### config.mk
export PLATFORM = asap7
export DESIGN_NAME = flag_register_stack
export DESIGN_NICKNAME = d
export VERILOG_FILES = /design/src/rtl/flag_register_stack.sv
export SDC_FILE = /design/constraint.sdc
export NUM_CORES = 1
export LEC_CHECK = 0
export BUFFER_PORTS_ARGS = -buffer_cell BUFx3_ASAP7_75t_R
export CAP_MARGIN = 10
export CORE_MARGIN = 1.2
export CORE_UTILIZATION = 60
export CORNER = BC
export DETAILED_ROUTE_END_ITERATION = 10
export GPL_TIMING_DRIVEN = 0
export PLACE_DENSITY = 0.85
export SLEW_MARGIN = 20
export SYNTH_ARGS = -nofsm -noshare
export SYNTH_HDL_FRONTEND = slang
export SYNTH_SLANG_ARGS = --single-unit
### constraint.sdc
# times in ps, capacitances in fF
create_clock -name clock -period 315 [get_ports clock]
set_clock_uncertainty 20 [all_clocks]
set_input_delay 63 -clock clock [delete_from_list [all_inputs] [get_ports clock]]
set_output_delay 63 -clock clock [all_outputs]
set_load 5 [all_outputs]
### src/rtl/flag_register_stack.sv
// flag_register_stack: ALU condition-flag register with a small save/restore
// stack. All state updates happen on the falling edge of clock.
// Optional feature: define FLAG_STACK_ERR_EN to enable the sticky stack_err
// indicator for illegal push/pop (push while full, pop while empty). When the
// macro is undefined, stack_err is tied to 0 and err_clr is ignored.
module flag_register_stack #(
    parameter int NFLAGS = 4,
    parameter int DEPTH  = 4,
    parameter int CW     = $clog2(DEPTH + 1)
) (
    input  logic              clock,
    input  logic              reset,
    input  logic [NFLAGS-1:0] flags_in,
    input  logic [NFLAGS-1:0] flag_we,
    input  logic              update,
    input  logic              push,
    input  logic              pop,
    input  logic              err_clr,
    output logic [NFLAGS-1:0] flags_out,
    output logic [CW-1:0]     count,
    output logic              empty,
    output logic              full,
    output logic              stack_err
);

    // Index width for the stack array; kept at least 1 bit for DEPTH=1.
    localparam int AW = (DEPTH > 1) ? $clog2(DEPTH) : 1;

    logic [NFLAGS-1:0] stack [DEPTH];
    logic [NFLAGS-1:0] flags_q;
    logic [NFLAGS-1:0] flags_d;
    logic [CW-1:0]     count_q;
    logic [CW-1:0]     count_d;
    logic [AW-1:0]     wr_idx;
    logic [AW-1:0]     rd_idx;
    logic              push_ok;
    logic              pop_ok;
    logic              bad_op;

    // Occupancy decodes are purely combinational; count never wraps.
    assign empty  = (count_q == '0);
    assign full   = (count_q == CW'(DEPTH));

    // Simultaneous push+pop cancels out; illegal operations are dropped.
    assign push_ok = push & ~pop & ~full;
    assign pop_ok  = pop & ~push & ~empty;
    assign bad_op  = (push & ~pop & full) | (pop & ~push & empty);

    assign wr_idx = AW'(count_q);
    assign rd_idx = AW'(count_q - CW'(1));

    // Next flags and occupancy: a legal pop restores and discards any update.
    always_comb begin
        // NOTE: every combinational output gets a default first so no path
        // leaves it unassigned, which would otherwise infer a latch.
        flags_d = flags_q;
        count_d = count_q;
        if (pop_ok) begin
            flags_d = stack[rd_idx];
            count_d = count_q - CW'(1);
        end else begin
            if (update) begin
                flags_d = (flags_q & ~flag_we) | (flags_in & flag_we);
            end
            if (push_ok) begin
                count_d = count_q + CW'(1);
            end
        end
    end

    // Flag register and occupancy counter, cleared asynchronously.
    always_ff @(negedge clock or posedge reset) begin
        // NOTE: sequential state uses non-blocking assignments so every
        // register samples pre-edge values regardless of statement order.
        if (reset) begin
            flags_q <= '0;
            count_q <= '0;
        end else begin
            flags_q <= flags_d;
            count_q <= count_d;
        end
    end

    // Stack storage captures the pre-edge flags on a legal push.
    always_ff @(negedge clock) begin
        // NOTE: the stack array has no reset; entries above count are never
        // read, so clearing them would only cost reset fan-out.
        if (push_ok) begin
            stack[wr_idx] <= flags_q;
        end
    end

`ifdef FLAG_STACK_ERR_EN
    logic err_q;

    // Sticky error: a new illegal operation wins over a same-edge clear.
    always_ff @(negedge clock or posedge reset) begin
        if (reset) begin
            err_q <= 1'b0;
        end else if (bad_op) begin
            err_q <= 1'b1;
        end else if (err_clr) begin
            err_q <= 1'b0;
        end
    end

    assign stack_err = err_q;
`else
    // Feature disabled: illegal operations are still dropped, never flagged.
    logic unused_err_inputs;
    assign unused_err_inputs = err_clr | bad_op;
    assign stack_err         = 1'b0;
`endif

    assign flags_out = flags_q;
    assign count     = count_q;

endmodule

==> results of run 1 <==
per-layer routing:
metal | GRT usage [%] | vias up | share of wire [%]
M3 | 18.1 | 148 | 51
M5 | 2.66 | 0 | 6.0
M7 | 0 | - | 0
M6 | 0 | 0 | 0
M4 | 3.35 | 25 | 13
M2 | 17.6 | 794 | 30
M1 | - | 573 | -
flip-flops by register name, indices dropped and copies added (netlist names):
| register | flops |
|---|---|
| count | 3 |
| flags_out | 4 |
| stack | 16 |
kinds of logic (layout without fill, tap and decap cells):
family | count (synthesis) | after routing | share of synthesized area [%]
AND/OR/NAND/NOR | 49 | 49 | 24.3
XOR/XNOR | 2 | 2 | 1.75
buffers and inverters | 25 | 75 | 9.63
AO/OA/AOI/OAI | 40 | 40 | 23.9
flip-flops | 23 | 23 | 39.9
other | 2 | 8 | 0.477
per-stage QoR:
stage	setup slack, ps	cells	hold WS, ps	cell area (um2)	utilization (%)
floorplan	-33.7	147	20.3	19.1	-
global placement	-50.8	204	21.1	21.9	78.1
detailed placement	-50.6	204	21.8	21.9	78.1
CTS	-72.2	227	19.2	24.6	87.9
global route	-83.5	235	21.7	25.4	90.6
finish	-80.6	235	19.3	25.4	90.6
worst register-to-register path, delay by kind of cell, from the launching register on:
kind | cells | stage delay (ps)
flops | 1 | 49
buf+inv | 5 | 76
simple gates | 1 | 37
compound gates | 1 | 19
path summary, 6_finish.rpt:
kind	start	end	slack, ps	depth (start not counted)
max in group asynchronous	reset	count[1]	103	2
max	count[2]	empty	-81	3
max reg2reg	count[1]	stack[0][0]	98	7
min	stack[1][3]	stack[1][3]	19	1
min in group asynchronous	reset	count[2]	156	2
min reg2reg	stack[1][3]	stack[1][3]	19	1
area by class of cell:
class | instances | area [um2] | share of cell area [%]
well taps | 38 | 1.11 | 4.37
multi-input cells | 91 | 9.51 | 37.5
clock buffers | 4 | 0.452 | 1.78
inverters | 14 | 0.846 | 3.34
plain buffers | 9 | 1.27 | 5.00
repair buffers | 41 | 4.20 | 16.6
tie cells | 8 | 0.350 | 1.38
clock inverters | 7 | 0.306 | 1.21
flip-flops and latches | 23 | 7.32 | 28.9
power breakdown:
part	switching [mW]	internal, mW
registers	0.0484	0.198
clock network	0.0480	0.0399
logic	0.200	0.246
total	0.296	0.484
timing repair:
item / in CTS / in global routing
pin swaps: 2 / 0
setup endpoints to repair: 9 / 9
setup buffers: 14 / 8
gates resized for setup: 28 / 1
placed cells by master, fill, tap and decap left out, types with 3 or more instances in the layout:
cell          n
INVx2         7
NAND2x1      17
TIEHIx1       7
OA21x2       16
OA211x2       5
BUFx2         4
AO21x1        5
DFFLQNx1     16
INVx1        12
OR3x1         6
AOI21x1       8
OAI21x1       4
AND3x1        5
BUFx3        31
OR2x2         5
DFFASRHQNx1   7
AND2x2        4
BUFx6f       15
OR4x1         3
==> impl_metrics.yaml, run 1 <==
synthesis:
  synth-seq-area-share_pct: 39.9
  async_flop_share_pct: 30.4
  post_synth.cell_area_avg_um2: 0.130
  synth.most_common_cell: "NAND2x1"
  netlist_top_cells_count: "NAND2x1 (18), DFFLQNx1 (16), OA21x2 (16)"
  yosys.area.top_type: "DFFLQNx1"
  synth_seq_cells: 23
  synth_cell_types: 29
  syn_inst: 141
  synthFlopType: "DFFLQNx1"
  yosysWarningCount: 1
  syn_area_um2: 18.3
  ys_top_cells_by_area: "DFFLQNx1 (25%), DFFASRHQNx1 (14%), OA21x2 (8.9%)"
  synth_top_area_share_pct: 25.5
route:
  vias: 1540
  m2_length_um: 145
  avgRoutedWirePerCell_um: 2.07
  viasPerCell: 6.55
  first_pass_iters: 3
  drc: 0
  drtIter0Drc: 38
  wl_m3_um: 247
  wl_m4_um: 64
  ant_nets: 0
  wirelength_um: 487
job:
  max-cap-violations: 0
pwr:
  ir_drop_uv: 14200
  power_mw: 0.780
  p_leak_nw: 16.7
  p_per_area_nw_per_um2: 30800
clock_tree:
  postCtsHoldBufs: 0
  insertion_delay_ps: 50
  cts_tree: "built"
  cts_root_buf: "BUFx2"
  htreeDepth: 1
  cts_buffers: 3
  cts_buffer_depth: 2
  clk_pin_slew_ps: 28
  clock-sinks: 23
placement:
  hpwlAfterDp_um: 258
  place.gp.congestion: 0.505
  portBuffers: 19
sta:
  rsz0062_at_grt: "yes"
  setup_tns_ps: -588
  setup_slack_ps: -80.6
  report.final.hold_viol_count: 0
  slew_violations: 0
  worst_pin_slew_ps: 43.4
  relSlewSlack_pct: 86.5
  final-setup-viol-count: 9
global_route:
  grt_pass1_wl_um: 648
  grt_max_degree: 15
  grt.total_usage_pct: 8.60
  grt.overflow.total: 0
  grt_pass1_vias: 1369
floorplanning:
  fp.coreArea_um2: 28.0
  die_w_um: 7.93
  num_rows: 19
  die_y_um: 7.93
  initial_core_util_pct: 65.5
  ioPinCount: 24
  fp.dieArea_um2: 62.8
critical_path:
  worstSetupStartpointType: "flip-flop"
  crit_arrival_ps: 313
  critPathBufInv: 2
  cp_top_family: "flip-flops"
  crit_slowest_cell: "DFFASRHQNx1"
  crit_fanout: 2
  cp_cell_sequence: "BUFx3 > AND3x4 > BUFx6f"
  end_kind: "output pin"
  worstSetupPathType: "flip-flop to output pin"
  slowest_delay_ps: 49
  required_ps: 232
run_status:
  outcome: "complete, but fails checks"
  violations: "setup timing"
final_layout:
  layout-drive-gt1-share_pct: 50.3
  n_antenna_cell: 0
  fillers: 93
  nets: 212
  area_delta_synth_final_pct: 38.3
hold_path:
  hold_class: "flip-flop to flip-flop"
Note: power is estimated with default switching activity, not from simulation.
==> run 2: changes to the inputs <==
Settings changed: CORE_ASPECT_RATIO set to 2, CORE_MARGIN 1.2 to 2.5, CORE_UTILIZATION 60 to 30, PLACE_DENSITY 0.85 to not set.
==> run 2 against run 1 <==
  * The flow still finishes with violations (setup timing)
  * Total power shrank 0.20%
  * Global-route usage shrank 5.5 points
  * Routed wire length shrank 16%
  * Die area grew to 2.7 times the previous value
  * First-iteration DRC count shrank 76%
  * Clock power grew 5.5%
  * Critical path type unchanged
  * Highest routed layer unchanged
==> impl_metrics.yaml, run 2 (same netlist as run 1, synthesis figures left out) <==
run_status:
  outcome: "complete, but fails checks"
  violations: "setup timing"
sta:
  final-setup-viol-count: 9
  setup_slack_ps: -79.3
  report.final.hold_viol_count: 0
  relSlewSlack_pct: 86.8
  worst_pin_slew_ps: 42.2
  whs_ps: 18.5
  rsz0062_at_grt: "yes"
  setup_tns_ps: -567
  slew_violations: 0
final_layout:
  largest_register_ff_count: 16
  regMostFlops: "stack"
  final_cell_mix: "BUFx3 (28), NAND2x1 (17), BUFx6f (16), OA21x2 (16), DFFLQNx1 (16)"
  layout.cells.non_filler: 275
  n_antenna_cell: 0
  area_delta_synth_final_pct: 45.9
  nets: 210
  layout-drive-gt1-share_pct: 49.7
  finalInstanceArea_um2: 26.7
  final_common_cell: "BUFx3"
route:
  vias: 1356
  drtIter0Drc: 9
  wirelength_um: 408
  avgRoutedWirePerCell_um: 1.48
  ant_nets: 0
  first_pass_iters: 2
  viasPerCell: 4.93
  drc: 0
hold_path:
  hold_path_startpoint: "stack[1][0]"
  min_to: "stack[1][0]"
  hold_class: "flip-flop to flip-flop"
  hold_depth: 1
clock_tree:
  clock-sinks: 23
  cts_buffers: 3
  clk_pin_slew_ps: 19
  htreeDepth: 1
  insertion_delay_ps: 50
  cts_buffer_depth: 2
  cts_tree: "built"
  postCtsHoldBufs: 0
  cts_root_buf: "BUFx4"
critical_path:
  crit_arrival_ps: 311
  crit_fanout: 3
  worstSetupPathType: "flip-flop to output pin"
  worstRegToRegCells: 8
  worstSetupStartpointType: "flip-flop"
  r2r_start: "count[0]"
  r2r-end: "stack[0][0]"
  required_ps: 232
  rrSetupSlack_ps: 100
  end_kind: "output pin"
placement:
  placedCellCount: 246
  place.gp.congestion: 0.480
  place_area_um2: 23.1
  portBuffers: 19
  place_worst_setup_slack_ps: -52.6
  hpwlAfterDp_um: 326
floorplanning:
  fp.coreArea_um2: 58.9
  die_y_um: 16.1
  die_w_um: 10.5
  ioPinCount: 24
  initial_core_util_pct: 31.1
  num_rows: 40
  fp.dieArea_um2: 169
pwr:
  ir_drop_uv: 10200
  p_per_area_nw_per_um2: 29100
  p_leak_nw: 16.9
job:
  max-cap-violations: 0
global_route:
  grt_pass1_wl_um: 676
  grt.overflow.total: 0
  grt_max_degree: 14
  grt_pass1_vias: 1384
  grt.total_usage_pct: 3.06
[run 2: cell types whose count changed in the layout (fill, tap and decap cells not counted)]
cell     previous run  this run
BUFx6f             15        16
BUFx3              31        28
BUFx12f             1         2
BUFx4               0         3
INVx2               7         6
BUFx4f              2         1
INVx5               1         2
BUFx2               4         1
[run 2: cell type report]
cell class | instances | area [um2]
inverter | 14 | 0.889
tie | 8 | 0.350
multi-input combinational | 91 | 9.51
sequential | 23 | 7.32
clock buffer | 4 | 0.539
timing repair buffer | 39 | 4.11
clock inverter | 7 | 0.306
tap | 80 | 2.33
fill | 311 | 32.2
buffer | 9 | 1.39
[run 2: worst max path at each step]
| stage | from | cells after the start | to |
|---|---|---|---|
| after floorplan | count[1] | 2 | full |
| after global placement | count[1] | 3 | full |
| after detailed placement | count[1] | 3 | full |
| after CTS | count[1] | 4 | full |
| after global routing | count[1] | 4 | full |
| final | count[1] | 4 | full |
[run 2: worst max-delay path, cell delays in order, from the launching register on]
cell and delay [ps]:
DFFASRHQNx1 41, BUFx6f 17, BUFx12f 13, AND3x4 19, BUFx6f 13
[run 2: stage by stage]
stage | utilization [%] | power (mW)
3_3_place_gp | 39.2 | 0.583
2_1_floorplan | - | 0.524
5_1_grt | 45.4 | 0.805
3_5_place_dp | 39.2 | 0.586
4_1_cts | 44.7 | 0.767
6_report | 45.4 | 0.778
[run 2: power breakdown]
| part | internal (mW) | switching, mW |
|---|---|---|
| logic | 0.254 | 0.190 |
| registers | 0.198 | 0.0440 |
| clock network | 0.0492 | 0.0436 |
| total | 0.501 | 0.277 |
[run 2: metal layers]
| layer | up-vias | track usage (%) | wire length (um) |
|---|---|---|---|
| M7 | - | 0 | 0 |
| M4 | 11 | 1.05 | 25 |
| M6 | 0 | 0 | 0 |
| M5 | 0 | 1.14 | 16 |
| M2 | 725 | 5.60 | 143 |
| M1 | 569 | - | - |
| M3 | 51 | 6.89 | 223 |
[run 2: repair_timing]
| item | 4_1_cts | 5_1_grt |
|---|---|---|
| pin swaps | 1 | 1 |
| setup buffers | 15 | 5 |
| endpoints found under the setup margin | 9 | 9 |
| gates resized for setup | 36 | 0 |
==> run 3: changes to the inputs <==
Settings changed: PLACE_DENSITY set to 0.47.
==> run 3 against run 2 <==
  * The flow still finishes with violations (setup timing)
  * Critical path type unchanged
  * Worst setup slack improved by 3.4 ps
  * Largest cell class unchanged
  * Largest power group unchanged
  * Clock power rose by 1%
  * Sequential cell count did not move
==> impl_metrics.yaml, run 3 (same netlist as run 1, synthesis figures left out) <==
run_status:
  outcome: "complete, but fails checks"
  violations: "setup timing"
route:
  drc: 0
  ant_nets: 0
  avgRoutedWirePerCell_um: 1.53
  first_pass_iters: 4
  drtIter0Drc: 6
  viasPerCell: 4.86
  wirelength_um: 427
  vias: 1360
placement:
  place.gp.congestion: 0.473
  place_area_um2: 23.1
  portBuffers: 19
  placedCellCount: 246
  hpwlAfterDp_um: 322
global_route:
  m3_usage_pct: 6.69
  grt_pass1_vias: 1302
  grt_pass1_wl_um: 681
  busiest_layer: "M3"
  grt.overflow.total: 0
  grt_use_m2_pct: 6.22
  grtUsagem4_pct: 1.22
  grt.total_usage_pct: 3.14
  grt_max_degree: 14
pwr:
  ir_drop_uv: 8040
  p_per_area_nw_per_um2: 29000
  p_leak_nw: 16.6
floorplanning:
  initial_core_util_pct: 31.1
  fp.dieArea_um2: 169
  num_rows: 40
  die_w_um: 10.5
  fp.coreArea_um2: 58.9
  die_y_um: 16.1
  ioPinCount: 24
critical_path:
  required_ps: 232
  worstSetupPathType: "flip-flop to output pin"
  crit_arrival_ps: 308
  end_kind: "output pin"
  crit_fanout: 3
  worstSetupStartpointType: "flip-flop"
sta:
  setup_slack_ps: -75.9
  whs_ps: 18.8
  worst_pin_slew_ps: 42.2
  setup_tns_ps: -542
  relSlewSlack_pct: 86.8
  rsz0062_at_grt: "yes"
  final-setup-viol-count: 9
  report.final.hold_viol_count: 0
  slew_violations: 0
final_layout:
  layout-drive-gt1-share_pct: 50.5
  finalInstanceArea_um2: 26.7
  regMostFlops: "stack"
  largest_register_ff_count: 16
  layout.cells.non_filler: 280
  fillers: 346
  nets: 215
  final_cell_mix: "BUFx3 (36), NAND2x1 (17), OA21x2 (16), DFFLQNx1 (16), BUFx6f (14)"
  area_delta_synth_final_pct: 45.8
  final_common_cell: "BUFx3"
  n_antenna_cell: 0
clock_tree:
  cts_buffer_depth: 2
  postCtsHoldBufs: 0
  clk_pin_slew_ps: 17
  clock-sinks: 23
  cts_root_buf: "BUFx4"
  cts_tree: "built"
  insertion_delay_ps: 50
  htreeDepth: 1
  cts_buffers: 3
hold_path:
  hold_class: "flip-flop to flip-flop"
job:
  max-cap-violations: 0
## run 3: layout make-up
cell class | count | area [um2] | share of cell area [%]
Clock buffer | 4 | 0.539 | 2.02
Clock inverter | 7 | 0.306 | 1.15
Multi-Input combinational cell | 91 | 9.39 | 35.1
Inverter | 14 | 0.846 | 3.16
Sequential cell | 23 | 7.32 | 27.4
Tap cell | 80 | 2.33 | 8.73
Buffer | 9 | 1.27 | 4.75
Tie cell | 8 | 0.350 | 1.31
Timing Repair Buffer | 44 | 4.37 | 16.4
## run 3: where the power goes
| part | total (mW) | internal [mW] | switching, mW |
|---|---|---|---|
| Clock | 0.0939 | 0.0492 | 0.0447 |
| Combinational | 0.438 | 0.251 | 0.187 |
| Sequential | 0.243 | 0.198 | 0.0446 |
| Total | 0.775 | 0.498 | 0.276 |
## run 3: path summary, 6_finish.rpt
| check | slack (ps) | depth (start not counted) | end | startpoint |
|---|---|---|---|---|
| worst max-delay path | -76 | 3 | full | count[0] |
| worst min-delay path | 19 | 1 | stack[1][1] | stack[1][1] |
| worst max register to register | 103 | 7 | stack[0][2] | count[1] |
| worst min register to register | 19 | 1 | stack[1][1] | stack[1][1] |
| max in group asynchronous | 106 | 2 | flags_out[3] | reset |
| min in group asynchronous | 157 | 2 | count[2] | reset |
## run 3: what timing repair did
action / 4_1_cts / 5_1_grt
pin swaps: 1 / 1
setup buffers: 19 / 6
resized for setup: 27 / 0
setup endpoints to repair: 9 / 9
## run 3: layer usage
metal	up-vias	wire length [um]
M7	-	0
M6	0	0
M5	0	12
M4	13	23
M3	38	222
M2	730	169
M1	579	-
## run 3: metrics by stage
| step | power [mW] | util (%) | setup slack (ps) |
|---|---|---|---|
| floorplan | 0.524 | - | -33.7 |
| global placement | 0.585 | 39.2 | -52.7 |
| detailed placement | 0.585 | 39.2 | -52.3 |
| CTS | 0.760 | 44.5 | -75.1 |
| global route | 0.804 | 45.4 | -79.8 |
| finish | 0.775 | 45.4 | -75.9 |
## run 3: worst max-delay path, cell delays in order, from the launching register on
cell and delay, ps:
DFFASRHQNx1 49, BUFx6f 18, AND3x4 19, BUFx6f 13
